==> config.mk <==
export PLATFORM = ihp-sg13g2
export DESIGN_NAME = wb_stage_buf_flat
export DESIGN_NICKNAME = d
export VERILOG_FILES = /design/src/rtl/wb_stage_buf_if.sv /design/src/rtl/wb_stage_buf.sv /design/src/flat_wrapper.sv
export SDC_FILE = /design/constraint.sdc
export NUM_CORES = 1
export LEC_CHECK = 0
export CAP_MARGIN = 10
export CORE_MARGIN = 30
export CORE_UTILIZATION = 65
export CTS_CLUSTER_DIAMETER = 120
export DETAILED_ROUTE_END_ITERATION = 12
export DONT_BUFFER_PORTS = 1
export GPL_ROUTABILITY_DRIVEN = 0
export PLACE_DENSITY = 0.82
export SYNTH_ARGS = -nofsm -noshare
export SYNTH_HDL_FRONTEND = slang
export SYNTH_SLANG_ARGS = --single-unit
==> constraint.sdc <==
create_clock -name clk -period 2.7 [get_ports clk]
set_input_delay 0 -clock clk [delete_from_list [all_inputs] [get_ports clk]]
set_output_delay 0 -clock clk [all_outputs]
set_load 0.005 [all_outputs]
==> src/rtl/wb_stage_buf_if.sv <==
// Writeback stage bus: MEM/WB intake, register-file write port and forwarding lookup.
// The stage uses the slave view; the surrounding pipeline/register file uses master.
interface wb_stage_buf_if #(
  parameter int DATA_W = 16,
  parameter int NSRC   = 4,
  parameter int SEL_W  = 2,
  parameter int ADDR_W = 3
);
  logic                   in_valid;
  logic                   in_ready;
  logic [SEL_W-1:0]       in_sel;
  logic [NSRC*DATA_W-1:0] in_src;
  logic                   in_wr_en;
  logic [ADDR_W-1:0]      in_wr_addr;
  logic                   in_halt;

  logic                   rf_wr_valid;
  logic                   rf_wr_ready;
  logic [ADDR_W-1:0]      rf_wr_addr;
  logic [DATA_W-1:0]      rf_wr_data;

  logic [ADDR_W-1:0]      lk_addr;
  logic                   lk_hit;
  logic [DATA_W-1:0]      lk_data;

  modport master (
    output in_valid,
    output in_sel,
    output in_src,
    output in_wr_en,
    output in_wr_addr,
    output in_halt,
    output rf_wr_ready,
    output lk_addr,
    input  in_ready,
    input  rf_wr_valid,
    input  rf_wr_addr,
    input  rf_wr_data,
    input  lk_hit,
    input  lk_data
  );

  modport slave (
    input  in_valid,
    input  in_sel,
    input  in_src,
    input  in_wr_en,
    input  in_wr_addr,
    input  in_halt,
    input  rf_wr_ready,
    input  lk_addr,
    output in_ready,
    output rf_wr_valid,
    output rf_wr_addr,
    output rf_wr_data,
    output lk_hit,
    output lk_data
  );
endinterface

==> src/rtl/wb_stage_buf.sv <==
// Writeback select + in-order buffer draining to the register file, with forwarding.
// Ports: clk, rst_n, bus (intake/rf/lookup), count, halted, sel_err.
module wb_stage_buf #(
  parameter int DATA_W = 16,
  parameter int NSRC   = 4,
  parameter int SEL_W  = 2,
  parameter int ADDR_W = 3,
  parameter int DEPTH  = 2
) (
  input  logic           clk,
  input  logic           rst_n,
  wb_stage_buf_if.slave  bus,
  output logic [SEL_W:0] count,
  output logic           halted,
  output logic           sel_err
);
  localparam int PTR_W = (DEPTH > 1) ? $clog2(DEPTH) : 1;
  localparam int CNT_W = SEL_W + 1;
  localparam logic [CNT_W-1:0] DEPTH_C = CNT_W'(DEPTH);
  localparam logic [CNT_W-1:0] NSRC_C  = CNT_W'(NSRC);

  typedef struct packed {
    logic              wen;
    logic [ADDR_W-1:0] addr;
    logic [DATA_W-1:0] data;
    logic              halt;
  } entry_t;

  entry_t             mem [DEPTH];
  entry_t             headEnt;
  logic [PTR_W-1:0]   wrPtr;
  logic [PTR_W-1:0]   rdPtr;
  logic [PTR_W-1:0]   idx;
  logic               haltPend;
  logic               notEmpty;
  logic               accept;
  logic               retire;
  logic               selBad;
  logic [DATA_W-1:0]  selData;

  assign headEnt  = mem[rdPtr];
  assign notEmpty = (count != '0);
  assign selBad   = ({1'b0, bus.in_sel} >= NSRC_C);

  assign bus.in_ready = (count < DEPTH_C) && !halted && !haltPend;
  assign accept       = bus.in_valid && bus.in_ready;

  // Non-writing heads leave after one cycle at the head.
  assign retire = notEmpty && (!headEnt.wen || bus.rf_wr_ready);

  assign bus.rf_wr_valid = notEmpty && headEnt.wen;
  assign bus.rf_wr_addr  = bus.rf_wr_valid ? headEnt.addr : '0;
  assign bus.rf_wr_data  = bus.rf_wr_valid ? headEnt.data : '0;

  always_comb begin
    selData = '0;
    for (int k = 0; k < NSRC; k++) begin
      if ({1'b0, bus.in_sel} == CNT_W'(k))
        selData = bus.in_src[k*DATA_W +: DATA_W];
    end
  end

  // Walk oldest to youngest so the youngest match overwrites.
  always_comb begin
    bus.lk_hit  = 1'b0;
    bus.lk_data = '0;
    idx         = '0;
    for (int i = 0; i < DEPTH; i++) begin
      idx = rdPtr + PTR_W'(i);
      if ((CNT_W'(i) < count) && mem[idx].wen &&
          (mem[idx].addr == bus.lk_addr)) begin
        bus.lk_hit  = 1'b1;
        bus.lk_data = mem[idx].data;
      end
    end
  end

  always_ff @(posedge clk or negedge rst_n) begin
    if (!rst_n) begin
      for (int i = 0; i < DEPTH; i++)
        mem[i] <= '0;
      wrPtr    <= '0;
      rdPtr    <= '0;
      count    <= '0;
      halted   <= 1'b0;
      sel_err  <= 1'b0;
      haltPend <= 1'b0;
    end else begin
      if (accept) begin
        mem[wrPtr] <= '{
          wen:  bus.in_wr_en && !selBad,
          addr: bus.in_wr_addr,
          data: selData,
          halt: bus.in_halt
        };
        wrPtr <= wrPtr + PTR_W'(1);
        if (selBad)
          sel_err <= 1'b1;
        if (bus.in_halt)
          haltPend <= 1'b1;
      end
      if (retire) begin
        rdPtr <= rdPtr + PTR_W'(1);
        if (headEnt.halt) begin
          halted   <= 1'b1;
          haltPend <= 1'b0;
        end
      end
      unique case ({accept, retire})
        2'b10:   count <= count + CNT_W'(1);
        2'b01:   count <= count - CNT_W'(1);
        default: count <= count;
      endcase
    end
  end
endmodule

==> src/flat_wrapper.sv <==
// flat-port wrapper written by rule: the top's interface ports become plain ports
module wb_stage_buf_flat 
#(
  parameter int DATA_W = 16,
  parameter int NSRC   = 4,
  parameter int SEL_W  = 2,
  parameter int ADDR_W = 3,
  parameter int DEPTH  = 2
)
  (clk, rst_n, count, halted, sel_err, bus_in_valid, bus_in_sel, bus_in_src, bus_in_wr_en, bus_in_wr_addr, bus_in_halt, bus_rf_wr_ready, bus_lk_addr, bus_in_ready, bus_rf_wr_valid, bus_rf_wr_addr, bus_rf_wr_data, bus_lk_hit, bus_lk_data);
  wb_stage_buf_if #(.DATA_W(DATA_W), .NSRC(NSRC), .SEL_W(SEL_W), .ADDR_W(ADDR_W)) bus_i ();
  input  logic clk;
  input  logic rst_n;
  output logic [SEL_W:0] count;
  output logic halted;
  output logic sel_err;
  input wire logic [$bits(bus_i.in_valid)-1:0] bus_in_valid;
  input wire logic [$bits(bus_i.in_sel)-1:0] bus_in_sel;
  input wire logic [$bits(bus_i.in_src)-1:0] bus_in_src;
  input wire logic [$bits(bus_i.in_wr_en)-1:0] bus_in_wr_en;
  input wire logic [$bits(bus_i.in_wr_addr)-1:0] bus_in_wr_addr;
  input wire logic [$bits(bus_i.in_halt)-1:0] bus_in_halt;
  input wire logic [$bits(bus_i.rf_wr_ready)-1:0] bus_rf_wr_ready;
  input wire logic [$bits(bus_i.lk_addr)-1:0] bus_lk_addr;
  output wire logic [$bits(bus_i.in_ready)-1:0] bus_in_ready;
  output wire logic [$bits(bus_i.rf_wr_valid)-1:0] bus_rf_wr_valid;
  output wire logic [$bits(bus_i.rf_wr_addr)-1:0] bus_rf_wr_addr;
  output wire logic [$bits(bus_i.rf_wr_data)-1:0] bus_rf_wr_data;
  output wire logic [$bits(bus_i.lk_hit)-1:0] bus_lk_hit;
  output wire logic [$bits(bus_i.lk_data)-1:0] bus_lk_data;
  assign bus_i.in_valid = bus_in_valid;
  assign bus_i.in_sel = bus_in_sel;
  assign bus_i.in_src = bus_in_src;
  assign bus_i.in_wr_en = bus_in_wr_en;
  assign bus_i.in_wr_addr = bus_in_wr_addr;
  assign bus_i.in_halt = bus_in_halt;
  assign bus_i.rf_wr_ready = bus_rf_wr_ready;
  assign bus_i.lk_addr = bus_lk_addr;
  assign bus_in_ready = bus_i.in_ready;
  assign bus_rf_wr_valid = bus_i.rf_wr_valid;
  assign bus_rf_wr_addr = bus_i.rf_wr_addr;
  assign bus_rf_wr_data = bus_i.rf_wr_data;
  assign bus_lk_hit = bus_i.lk_hit;
  assign bus_lk_data = bus_i.lk_data;
  wb_stage_buf #(.DATA_W(DATA_W), .NSRC(NSRC), .SEL_W(SEL_W), .ADDR_W(ADDR_W), .DEPTH(DEPTH)) u_core (.clk(clk), .rst_n(rst_n), .bus(bus_i), .count(count), .halted(halted), .sel_err(sel_err));
endmodule
* Word level (Yosys, flattened, before mapping)
Cells that the tools add are included.
** Storage, ports and cells
- Register bits after elaboration :: 49
- Input bits :: 78
- Output and inout bits :: 43
- Word-level logic and storage cells :: 76
** Cells by class
- Add/subtract/negate cells :: 4
- $lt $le $gt $ge :: 7
- Equality and inequality tests :: 7
- Multiplexer cells :: 24
- Bitwise operators :: 3
- Reduce and logical (&&, ||, !) cells :: 18
** Operators with widths (number)
- 21-bit two-way mux :: 7
- 16-bit two-way mux :: 7
- 42-bit bitwise mux :: 1
- 21-bit demux with 1-bit select :: 1
- 1-bit logical AND :: 10
- 2-bit equality test (second input constant) :: 3
- 3-bit equality test :: 2
- 2-bit >= comparator (second input constant) :: 3
- 1-bit by 3-bit < comparator with 1-bit output (first input constant) :: 2
- 1-bit two-way mux :: 6
- 1-bit NOT with 2-bit output :: 3
- 3-bit case mux with 2 select lines :: 1
- 2-bit by 1-bit equality test with 1-bit output (second input constant) :: 2
- 3-bit by 1-bit adder with 3-bit output (second input constant) :: 1
- 1-bit logical NOT :: 3
- 3-bit by 2-bit < comparator with 1-bit output (second input constant) :: 1
- 3-bit two-way mux :: 1
- 3-bit nonzero test :: 1
- 3-bit by 1-bit subtractor with 3-bit output (second input constant) :: 1
- 1-bit adder (second input constant) :: 2
- 2-bit logical NOT :: 1
- 2-bit by 1-bit < comparator with 1-bit output (second input constant) :: 1
- 2-bit AND reduction :: 1
- 2-bit nonzero test :: 1
- 1-bit logical OR :: 1

* Logic depth before layout (Yosys ltp)
Gate-level depths: netlist of run 1.
- Depth after elaboration :: 9
- Mapped depth :: 8
- Gate-level depth less buffers :: 4

* Least setup slack after synthesis of run 1
OpenSTA, ideal clock, no wires.
- Path kind :: reg-to-output
- Start :: register u_core.rdPtr
- End :: output port bus_lk_data[10]
- Arrival :: 1.176 ns
- Data required time :: 2.700 ns
- Slack :: 1.524 ns
- Cell stages (with the launch flop) :: 8
- Buffers on the path :: 3
- Cell sequence :: dfrbpq_1 > buf_8 > mux2_1 > xnor2_1 > nand4_1 > buf_4 > buf_2 > mux4_1
** Between the ends
- Cells in the longest elaborated chain, start to end :: 8
- Elaborated cells between the ends (all ways) :: 17
- Those cells by class :: add/sub: 1; eq/ne: 2; mux: 8; bitwise: 2; reduce/logical: 4
** RTL lines
- start, declared :: line wb_stage_buf.sv:32 : logic [PTR_W-1:0] rdPtr;
- start signal, assigned :: line wb_stage_buf.sv:103 : rdPtr <= rdPtr + PTR_W'(1);
- 1-bit adder / 1-bit NOT with 2-bit output (equally long branches)
- 1-bit NOT with 2-bit output (implied by the code) / 21-bit two-way mux (equally long branches) :: line wb_stage_buf.sv:70, wb_stage_buf.sv:71, wb_stage_buf.sv:73
- 21-bit two-way mux (implied by the code) (2 in series) :: line wb_stage_buf.sv:70 : if ((CNT_W'(i) < count) && mem[idx].wen &&
- 21-bit two-way mux (implied by the code), or another cell as far along :: line wb_stage_buf.sv:70
- 3-bit equality test / 1-bit logical AND (equally long branches) :: line wb_stage_buf.sv:71, wb_stage_buf.sv:70
- 1-bit logical AND / 16-bit two-way mux (equally long branches) :: line wb_stage_buf.sv:70
- 16-bit two-way mux * :: line wb_stage_buf.sv:70
- end, declared :: line flat_wrapper.sv:30 : output wire logic [$bits(bus_i.lk_data)-1:0] bus_lk_data;
Every way passes the cells marked *; elsewhere a longest branch is shown, timed or not. The select of a mux whose other input is x is not followed.

* Worst setup path in the final report of run 1
- Start :: register u_core.rdPtr
- End :: output port bus_lk_data[14]
Same word-level chain as after synthesis.

==> metrics.md, run 1 <==
| Metric | Value |
|---|---|
| Leak Pwr | 0.236 uW |
| Hold path start | bus_in_sel[1] |
| Worst-Skew Late Latency | 0.23 ns |
| # port buffers | 0 |
| Max-slew violation count | 0 |
| Synth cell types | 29 |
| Die X | 161 um |
| Status | complete, no violations |
| Simple-Gate Fraction of Synth Area | 0.176 |
| Post-CTS sizing | 0 |
| Global-route wire length before repair | 21,100 um |
| Total Wirelength | 14,600 um |
| Xor/xnor share of the synthesized area | 0.0243 |
| DP HPWL | around 12,000 um |
| Avg WL per Cell | 41.0 um |
| Vias in the first global route | 2,753 |
| DR vias | 2,732 |
| Fmax | 517 MHz |
| TritonRoute pass-1 iters | 4 |
| IO Pins | about 120 |
| Final hold vios | 0 |
| CP startpoint kind | register |
| Area of the mapped netlist | roughly 0.0066 mm2 |
| FP Rows | 26 |
| Tapcell count | 0 |
| CTS tree | done |
| Hold Crit Class | input port to register |
| Worst setup startpoint | u_core.rdPtr |
| Reg2reg start | u_core.count[1] |
| Gr ovfl total | 0 |
| Data required, critical path | 2.70 ns |
| Seq cells post-synth | 49 |
| Critical path fanouts, max | 8 |
| # H-tree levels | 3 |
| # Post-CTS Setup Buffers | 0 |
| Peak VDD IR | 8.90 mV |
| Initial detailed-routing violation count | 218 |
| RSZ-0062 raised after global routing | false |
| Tot Pwr | 3300 uW |
| Die footprint | 0.0258 mm2 |
| GRT Total Usage | 0.0744 |
| Fraction of synthesized area in multiplexers | 0.326 |
| Final #Nets | 429 |
| Max-slew headroom | 0.853 |
| Clk_skew | 0.00304 ns |
| Initial Util | 0.667 |
| CP arrival | 1.93 ns |
| Fraction of layout cells with a size suffix above 1 | 0.0478 |
| Synth Flop Type | dfrbpq_1 |
| Syn. warnings | 1 |
| Largest net degree at the start of global routing | 50 |
| Max-fanout violation count | 0 |
| Syn Area/Cell | 20.3 um2 |
| Area growth syn-to-layout | 2.32% |
| Max Cap Viol | 0 |
| Leading area contributor after synthesis | dfrbpq_1 |
| Synth Instances | 324 |
| Fin crit period | roughly 1.9 ns |
| Post-synth top area share | 0.365 |
| Most instantiated cells after synthesis | 51 x mux2_1, 49 x dfrbpq_1, 33 x nand3_1 |
| CORE AREA | 0.00986 mm2 |
| Total CTS buffers | 9 |
| Setup TNS | 0 ns |
| DRC Markers | 0 |
| Die height | 161 um |
| Crit end category | primary output |
| Final setup vio count | 0 |
| Syn Nets | 402 |
| Most common cell in the netlist | mux2_1 |
| Clock-pin transition on the worst setup and hold timing paths | 0.05 ns |
| Final core utilization | 0.683 |
| CTS Root Buffer Type | buf_4 |
| Register area share after synthesis | 0.365 |
| CTS sink count | 49 |
| Compound-Gate Fraction of Synth Area | 0.0312 |
| Power per cell area | 490 mW/mm2 |
| Ranking of synthesized cells by area | dfrbpq_1 36%, mux4_1 19%, mux2_1 14%, nand3_1 4.6%, nor4_1 4.5% |
| Largest family of logic cells by synthesized area | multiplexers |
| Worst-margin pin slew | 0.367 ns |
| Crit path kind | register to primary output |
| Initial antenna violation count | 0 |
| Antenna Cells | 0 |
| Antenna Violating Nets Remaining | 0 |
| Period utilization | 0.717 |
| Longest Clk Path Bufs | 2 |
| Via/cell ratio | 7.67 |
-- final cells by class --
type	count	area (um2)
Multi-Input combinational cell	232	3670
Fill cell	441	3130
Sequential cell	49	2400
Timing Repair Buffer	55	472
Clock buffer	9	131
Clock inverter	7	38.1
Inverter	3	16.3
Tie cell	1	7.26
-- power by group --
| part | internal (uW) | switching [uW] |
|---|---|---|
| Clock | 131 | 160 |
| Combinational | 626 | 706 |
| Sequential | 1440 | 238 |
-- metal layers --
layer,up-vias,track usage,share of wire,routed length [um]
Metal5,-,0,0,0
Metal4,0,0.00294,0.042,612
Metal3,108,0.121,0.48,6990
Metal2,1273,0.180,0.48,7010
Metal1,1351,-,-,-
-- path summary, 6_finish.rpt --
kind	endpoint	slack, ns	depth (start not counted)
hold reg to reg	u_core.haltPend	0.30	2
max in group asynchronous	u_core.mem[10]	1.75	4
setup reg to reg	u_core.mem[24]	1.09	6
setup / recovery	bus_lk_data[14]	0.77	7
min in group asynchronous	u_core.mem[40]	0.46	2
hold / removal	u_core.mem[11]	0.01	2
-- state kept, by name, summed over array words and instances (netlist names) --
name,count
u_core.mem,42
u_core.count,3
u_core.haltPend,1
u_core.halted,1
u_core.rdPtr,1
u_core.wrPtr,1
-- layout by cell type (no fill, tap or decap) --
| master | synthesis | routed |
|---|---|---|
| inv_1 | 3 | 10 |
| a21oi_1 | 20 | 20 |
| or4_1 | 1 | 1 |
| tielo | 1 | 1 |
| buf_4 | 6 | 9 |
| nor2b_1 | 20 | 20 |
| nand2_1 | 4 | 4 |
| nor4_1 | 27 | 27 |
| nor4_2 | 6 | 6 |
| nand3_1 | 33 | 33 |
| nand2b_2 | 1 | 1 |
| nand2_2 | 1 | 1 |
| a21o_1 | 1 | 1 |
| dfrbpq_1 | 49 | 49 |
| nor2_1 | 17 | 17 |
| or3_1 | 1 | 1 |
| nand4_1 | 1 | 1 |
| nand2b_1 | 2 | 2 |
| a22oi_1 | 1 | 1 |
| mux2_1 | 51 | 51 |
| or2_1 | 1 | 1 |
| mux4_1 | 32 | 32 |
| and2_1 | 1 | 1 |
| xor2_1 | 5 | 5 |
| buf_1 | 20 | 47 |
| dlygate4sd3_1 | 0 | 8 |
| xnor2_1 | 6 | 6 |
-- cell families (layout without fill, tap and decap cells) --
kind of cell,after synthesis,count (layout)
simple gates,116,116
mux,83,83
flops,49,49
buf+inv,42,74
compound gates,22,22
xor+xnor,11,11
other cells,1,1
-- worst max-delay path, cell delays in order, from the launching register on --
cell and delay (ns):
dfrbpq_1 0.27, buf_1 0.21, mux2_1 0.22, xor2_1 0.19, buf_1 0.20, buf_1 0.17, nor4_1 0.20, mux4_1 0.23
-- repair_timing --
| item | in CTS | in global routing |
|---|---|---|
| setup endpoints to repair | 0 | 0 |
| hold endpoints to repair | 62 | 0 |
| hold buffers | 8 | 0 |
-- metrics by stage --
stage / std cells / hold WS (ns) / area [um2] / setup slack [ns]
floorplan: 324 / 0.0970 / 6580 / 1.52
global placement: 324 / 0.129 / 6370 / 1.09
detailed placement: 324 / 0.133 / 6370 / 1.04
CTS: 348 / 0.0146 / 6670 / 0.771
global route: 356 / 0.00139 / 6730 / 0.609
finish: 356 / 0.0110 / 6730 / 0.765
No activity file was read; power rests on OpenSTA's default activity.
==> run 2: changes to the inputs <==
CORE_UTILIZATION = 58   (was 65)
PLACE_DENSITY = 0.77   (was 0.82)
clock period = 1.7 ns   (was 2.7 ns; I/O delays follow)
==> metrics.md, run 2 (synthesis gave the netlist of run 1 again) <==
| Metric | Value |
|---|---|
| Status | complete, no violations |
| Clock-pin transition on the worst setup and hold timing paths | 0.05 ns (about the same) |
| Clock power share | 0.085 (-0.003) |
| Fin crit period | 1.59 ns |
| Combinational power share | 0.424 (+0.021) |
| Max-slew headroom | 0.860 (+0.00639) |
| Critical path fanouts, max | 8 (unchanged) |
| Footprint of the multi-input gates | 0.00367 mm2 (about the same) |
| Power per cell area | 783 mW/mm2 (+60%) |
| Worst hold slack | 0.0119 ns (+0.000881 ns) |
| DRC Markers | 0 (unchanged) |
| Number of flip-flops in the largest register | 42 (unchanged) |
| Total Wirelength | 14,800 um (+1.5%) |
| Initial Util | 0.586 (-0.0813) |
| Global-route wire length before repair | 21,300 um (+1.1%) |
| Metal4 GRT Util | 0.00398 (+0.00104) |
| Total CTS buffers | 9 (unchanged) |
| CP startpoint kind | register |
| Internal power | 3650 uW (+66%) |
| Fill cells | 553 (+25%) |
| Max Cap Viol | 0 (unchanged) |
| Hold Crit Class | input port to register |
| CP arrival | 1.59 ns (-0.34 ns) |
| Via/cell ratio | 7.56 (-1.5%) |
| Initial detailed-routing violation count | 156 (-28%) |
| Leak Pwr | 0.310 uW (+32%) |
| Layer with the highest usage | Metal2 |
| Data required, critical path | 1.70 ns (-1.00 ns) |
| Sequential power share | 0.491 (-0.018) |
| Antenna Violating Nets Remaining | 0 (unchanged) |
| CTS Root Buffer Type | buf_4 |
| GRT Total Usage | 0.0693 (-0.00512) |
| Crit end category | primary output |
| WL Metal4 | 649 um (+6.0%) |
| Peak VDD IR | 6.21 mV (-30%) |
| FP Rows | 28 (+7.7%) |
| Die footprint | 0.0277 mm2 (+7.5%) |
| Fmax | 629 MHz |
| DR vias | 2,766 (+1.2%) |
| Period utilization | 0.935 |
| GR Metal3 Demand/Resource | 0.113 (-0.00828) |
| Crit path kind | register to primary output |
| Avg WL per Cell | 40.5 um (-1.3%) |
| Largest net degree at the start of global routing | 50 (unchanged) |
| CORE AREA | 0.0112 mm2 (+14%) |
| Storage element area | 0.00240 mm2 (about the same) |
| Metal2 Track Usage GR | 0.166 (-0.0136) |
| IO Pins | 121 (unchanged) |
| Die height | 167 um (+3.7%) |
| Most common cell after layout, fill and taps aside | mux2_1 |
| Sw Ratio | 0.325 (-0.00904) |
| Post-layout instance area | 0.00690 mm2 (+2.5%) |
| Net switching power | 1760 uW (+59%) |
| Most frequent cells in the layout | 50 x mux2_1, 48 x dfrbpq_1, 39 x buf_1, 33 x nand3_1, 32 x mux4_1 |
| CTS tree | done |
| Initial antenna violation count | 0 (unchanged) |
| Die X | 167 um (+3.7%) |
| # H-tree levels | 3 (unchanged) |
| TritonRoute pass-1 iters | 4 (unchanged) |
| Final #Nets | 439 (+2.3%) |
| Gr ovfl total | 0 (unchanged) |
| Placed cell areas | 0.00647 mm2 (+1.5%) |
| Final hold vios | 0 (unchanged) |
| Clk_skew | 0.00677 ns (+0.00373 ns) |
| Max-slew violation count | 0 (unchanged) |
| # port buffers | 0 (unchanged) |
| Worst-margin pin slew | 0.351 ns (-0.0160 ns) |
| DP HPWL | 11,600 um (-0.47%) |
| Fraction of layout cells with a size suffix above 1 | 0.0984 (+0.0506) |
| Worst-Skew Late Latency | 0.23 ns (about the same) |
| Routed length on Metal3 | 7060 um (+1.1%) |
| CTS sink count | 49 (unchanged) |
| Metal2 WL | 7110 um (+1.5%) |
| Largest regs | u_core.mem x42, u_core.count x3 |
| Biggest register | u_core.mem |
| Antenna Cells | 0 (unchanged) |
| Max-fanout violation count | 0 (unchanged) |
| Vias in the first global route | 2,854 (+3.7%) |
| Final setup vio count | 0 (unchanged) |
| Area growth syn-to-layout | 4.91% |
| Longest Clk Path Bufs | 2 (unchanged) |
| Tapcell count | 0 (unchanged) |
==> run 2: cell types whose count changed in the layout (fill, tap and decap cells not counted), sizes merged <==
cell,delta
dlygate4sd3,+1
buf,+9
==> run 2: worst paths after layout <==
kind                                    to  slack, ns       startpoint  cells after the start
min in group asynchronous   u_core.mem[34]       0.53            rst_n                      3
min reg2reg                u_core.haltPend       0.30  u_core.haltPend                      2
max reg2reg                 u_core.mem[36]       0.32  u_core.count[1]                      5
min                         u_core.mem[37]       0.01    bus_in_sel[1]                      2
max in group asynchronous   u_core.mem[19]       0.81            rst_n                      4
max                         bus_lk_data[8]       0.11     u_core.rdPtr                      6
==> run 2: worst max-delay path: stages, from the launching register on <==
cell      delay, ns
dfrbpq_2       0.25
mux2_1         0.20
xor2_1         0.23
buf_4          0.19
buf_1          0.18
nor4_1         0.10
mux4_1         0.22
==> run 2: layout make-up <==
class | instances | area share
clock buffer | 9 | 0.0189
multi-input combinational | 232 | 0.532
clock inverter | 7 | 0.00552
inverter | 3 | 0.00237
sequential | 49 | 0.348
tie | 1 | 0.00105
timing repair buffer | 65 | 0.0925
==> run 2: routing by layer <==
metal | vias up | share of wire
Metal1 | 1372 | -
Metal2 | 1299 | 0.48
Metal3 | 95 | 0.48
Metal4 | 0 | 0.044
Metal5 | - | 0
==> run 2: power groups by stage <==
| stage | Combinational (uW) | Clock, uW | Sequential, uW |
|---|---|---|---|
| final | 2290 | 459 | 2650 |
| after floorplan | 1970 | 0 | 2520 |
| after global routing | 2480 | 509 | 2710 |
| after global placement | 2140 | 0 | 2650 |
| after detailed placement | 2190 | 0 | 2670 |
| after CTS | 2230 | 466 | 2660 |
==> run 2: timing repair <==
| item | 4_1_cts | 5_1_grt |
|---|---|---|
| resized for setup | 2 | 5 |
| endpoints found under the setup margin | 19 | 19 |
| hold buffers | 8 | 1 |
| hold endpoints to repair | 63 | 4 |
| pin swaps | 0 | 1 |
| setup buffers | 0 | 4 |
==> run 2: metrics by stage <==
stage / utilization / total power, uW / setup slack [ns] / std cells / TNS, ns
4_1_cts: 0.603 / 5360 / 0.0379 / 351 / 0
3_3_place_gp: 0.576 / 4790 / 0.250 / 327 / 0
3_5_place_dp: 0.576 / 4870 / 0.185 / 327 / 0
5_1_grt: 0.615 / 5700 / -0.00184 / 366 / -0.00184
6_report: 0.615 / 5400 / 0.110 / 366 / 0
2_1_floorplan: - / 4490 / 0.524 / 324 / 0
==> run 3: changes to the inputs <==
==> constraint.sdc (replaced) <==
create_clock -name clk -period 1.3 [get_ports clk]
set_input_delay 0.325 -clock clk [delete_from_list [all_inputs] [get_ports clk]]
set_output_delay 0.325 -clock clk [all_outputs]
set_load 0.005 [all_outputs]
==> metrics.md, run 3 (synthesis gave the netlist of run 1 again) <==
| Metric | Value |
|---|---|
| Status | finished, violations left |
| Violated checks | negative setup slack |
| Data required, critical path | 0.98 ns (-0.72 ns) |
| Routed length on Metal3 | 6700 um (-5.2%) |
| Period utilization | 1.36 |
| Initial antenna violation count | 0 (unchanged) |
| Largest net degree at the start of global routing | 50 (unchanged) |
| R2R cell count | 6 (+1) |
| Worst R2R End | u_core.count[1] |
| Fin crit period | 1.77 ns |
| Footprint of the multi-input gates | 0.00403 mm2 (+9.8%) |
| Flop2flop setup slack | 0.09 ns (-0.23 ns) |
| Metal2 WL | 8770 um (+23%) |
| Fill cells | 437 (-21%) |
| Max stage delay on crit path | 0.24 ns (about the same) |
| Number of cells after detailed placement | 356 (+8.9%) |
| Worst path buffer plus inverter count | 2 (unchanged) |
| Initial Util | 0.586 (unchanged) |
| Fmax | between 500 and 600 MHz |
| Via/cell ratio | 7.45 (-1.4%) |
| RSZ-0062 raised after global routing | true |
| Crit end category | primary output |
| Fin cells | 387 (+5.7%) |
| GRT Total Usage | 0.0753 (+0.00607) |
| CTS sink count | 49 (unchanged) |
| Worst-Skew Late Latency | 0.24 ns (about the same) |
| Critical path fanouts, max | 8 (unchanged) |
| Final worst setup slack | -0.471 ns (-0.582 ns) |
| DR top layer | Metal4 |
| Slowest cell on the critical path | dfrbpq_2 |
| Delay-heaviest family, CP | multiplexers |
| FP Rows | 28 (unchanged) |
| Final #Nets | 460 (+4.8%) |
| DP HPWL | 12,100 um (+4.3%) |
| DRC Markers | 0 (unchanged) |
| Tapcell count | 0 (unchanged) |
| IO Pins | 121 (unchanged) |
| Crit path depth | 6 (unchanged) |
| Global-route wire length before repair | 23,100 um (+8.4%) |
| Clock-pin transition on the worst setup and hold timing paths | 0.05 ns (about the same) |
| Antenna Violating Nets Remaining | 0 (unchanged) |
| CORE AREA | 0.0112 mm2 (unchanged) |
| # port buffers | 0 (unchanged) |
| WL Metal4 | 704 um (+8.5%) |
| Gr ovfl total | 0 (unchanged) |
| Die X | 167 um (unchanged) |
| Area growth syn-to-layout | 20.0% |
| Most frequent cells in the layout | 50 x mux2_1, 48 x dfrbpq_1, 36 x buf_1, 33 x nand3_1 |
| Storage element area | 0.00240 mm2 (unchanged) |
| Crit path to | bus_lk_data[3] |
| Crit path kind | register to primary output |
| Most common cell after layout, fill and taps aside | mux2_1 |
| # H-tree levels | 3 (unchanged) |
| Max-slew violation count | 0 (unchanged) |
| Initial detailed-routing violation count | 229 (+47%) |
| Worst-margin pin slew | 0.197 ns (-0.154 ns) |
| Vias in the first global route | 2,917 (+2.2%) |
| Post-CTS Hold Fix Bufs | 0 (-8) |
| CTS Root Buffer Type | buf_4 |
| Worst setup startpoint | u_core.rdPtr |
| Antenna Cells | 0 (unchanged) |
| Final hold vios | 0 (unchanged) |
| Total CTS buffers | 9 (unchanged) |
| Die footprint | 0.0277 mm2 (unchanged) |
| Largest regs | u_core.mem x42, u_core.count x3 |
| Hold Crit Class | input port to async pin |
| CP arrival | 1.45 ns (-0.14 ns) |
| Avg WL per Cell | 41.8 um (+3.2%) |
| Crit-path cells | buf_8 -> mux2_2 -> buf_1 -> nand3_1 -> nor4_2 -> mux4_1 |
| Final setup vio count | 37 (+37) |
| CP startpoint kind | register |
| TritonRoute pass-1 iters | 4 (unchanged) |
| Setup TNS | -13.58 ns (-13.58 ns) |
| Total Wirelength | 16,200 um (+9.1%) |
| DR vias | 2,883 (+4.2%) |
| Number of flip-flops in the largest register | 42 (unchanged) |
| Peak VDD IR | 14.4 mV (+130%) |
| Biggest register | u_core.mem |
| Max Cap Viol | 0 (unchanged) |
| Leak Pwr | 0.278 uW (-10%) |
| Max-slew headroom | 0.921 (+0.0614) |
| Reg2reg start | u_core.rdPtr |
| CTS tree | done |
| Power per cell area | 1110 mW/mm2 (+41%) |
| Longest Clk Path Bufs | 2 (unchanged) |
| Die height | 167 um (unchanged) |
| Max-fanout violation count | 0 (unchanged) |
| Fraction of layout cells with a size suffix above 1 | 0.302 (+0.204) |
| Clk_skew | 0.00767 ns (+0.000900 ns) |
==> run 3: cell types whose count changed in the layout (fill, tap and decap cells not counted), moves of 6 or more <==
cell / previous run / this run
nor4_2: 6 / 32
nor2_1: 17 / 1
nor2_2: 0 / 16
buf_8: 3 / 18
buf_16: 0 / 6
dlygate4sd3_1: 9 / 0
nor4_1: 27 / 1
buf_4: 11 / 23
==> run 3: power breakdown <==
group	total [uW]	internal (uW)	switching, uW
sequential	3440	3000	441
combinational	4700	2580	2120
clock	602	271	331
total	8740	5840	2890
==> run 3: timing repair <==
item / CTS / global route
pin swaps: 11 / 13
setup endpoints to repair: 55 / 55
cloned: 0 / 0
setup buffers: 12 / 4
gates resized for setup: 61 / 22
==> run 3: per-layer routing <==
layer   GRT usage  vias up
Metal5          0        -
Metal4    0.00159        0
Metal3      0.109      108
Metal2      0.202     1358
Metal1          -     1417
==> run 3: layout make-up <==
cell class / count / share of cell area
Clock buffer: 9 / 0.0165
Clock inverter: 7 / 0.00482
Inverter: 3 / 0.00276
Multi-Input combinational cell: 232 / 0.510
Sequential cell: 49 / 0.304
Tie cell: 1 / 0.000919
Timing Repair Buffer: 86 / 0.161
==> run 3: per-stage QoR <==
step / hold WS, ns / util / power, uW / worst slack (ns) / instance area (um2)
finish: 0.183 / 0.703 / 8740 / -0.471 / 7900
global route: 0.170 / 0.703 / 9140 / -0.582 / 7900
CTS: 0.194 / 0.685 / 8260 / -0.466 / 7690
detailed placement: 0.293 / 0.615 / 6870 / -0.327 / 6910
global placement: 0.275 / 0.615 / 6720 / -0.263 / 6910
floorplan: 0.261 / - / 5880 / -0.181 / 6590
==> run 3: how the worst min path moves through the flow <==
stage                           end             from  slack [ns]
floorplan           u_core.haltPend  u_core.haltPend        0.26
global placement    u_core.haltPend  u_core.haltPend        0.27
detailed placement     u_core.wrPtr     u_core.wrPtr        0.29
CTS                 u_core.haltPend            rst_n        0.19
global route        u_core.haltPend      bus_in_halt        0.17
finish              u_core.haltPend            rst_n        0.18
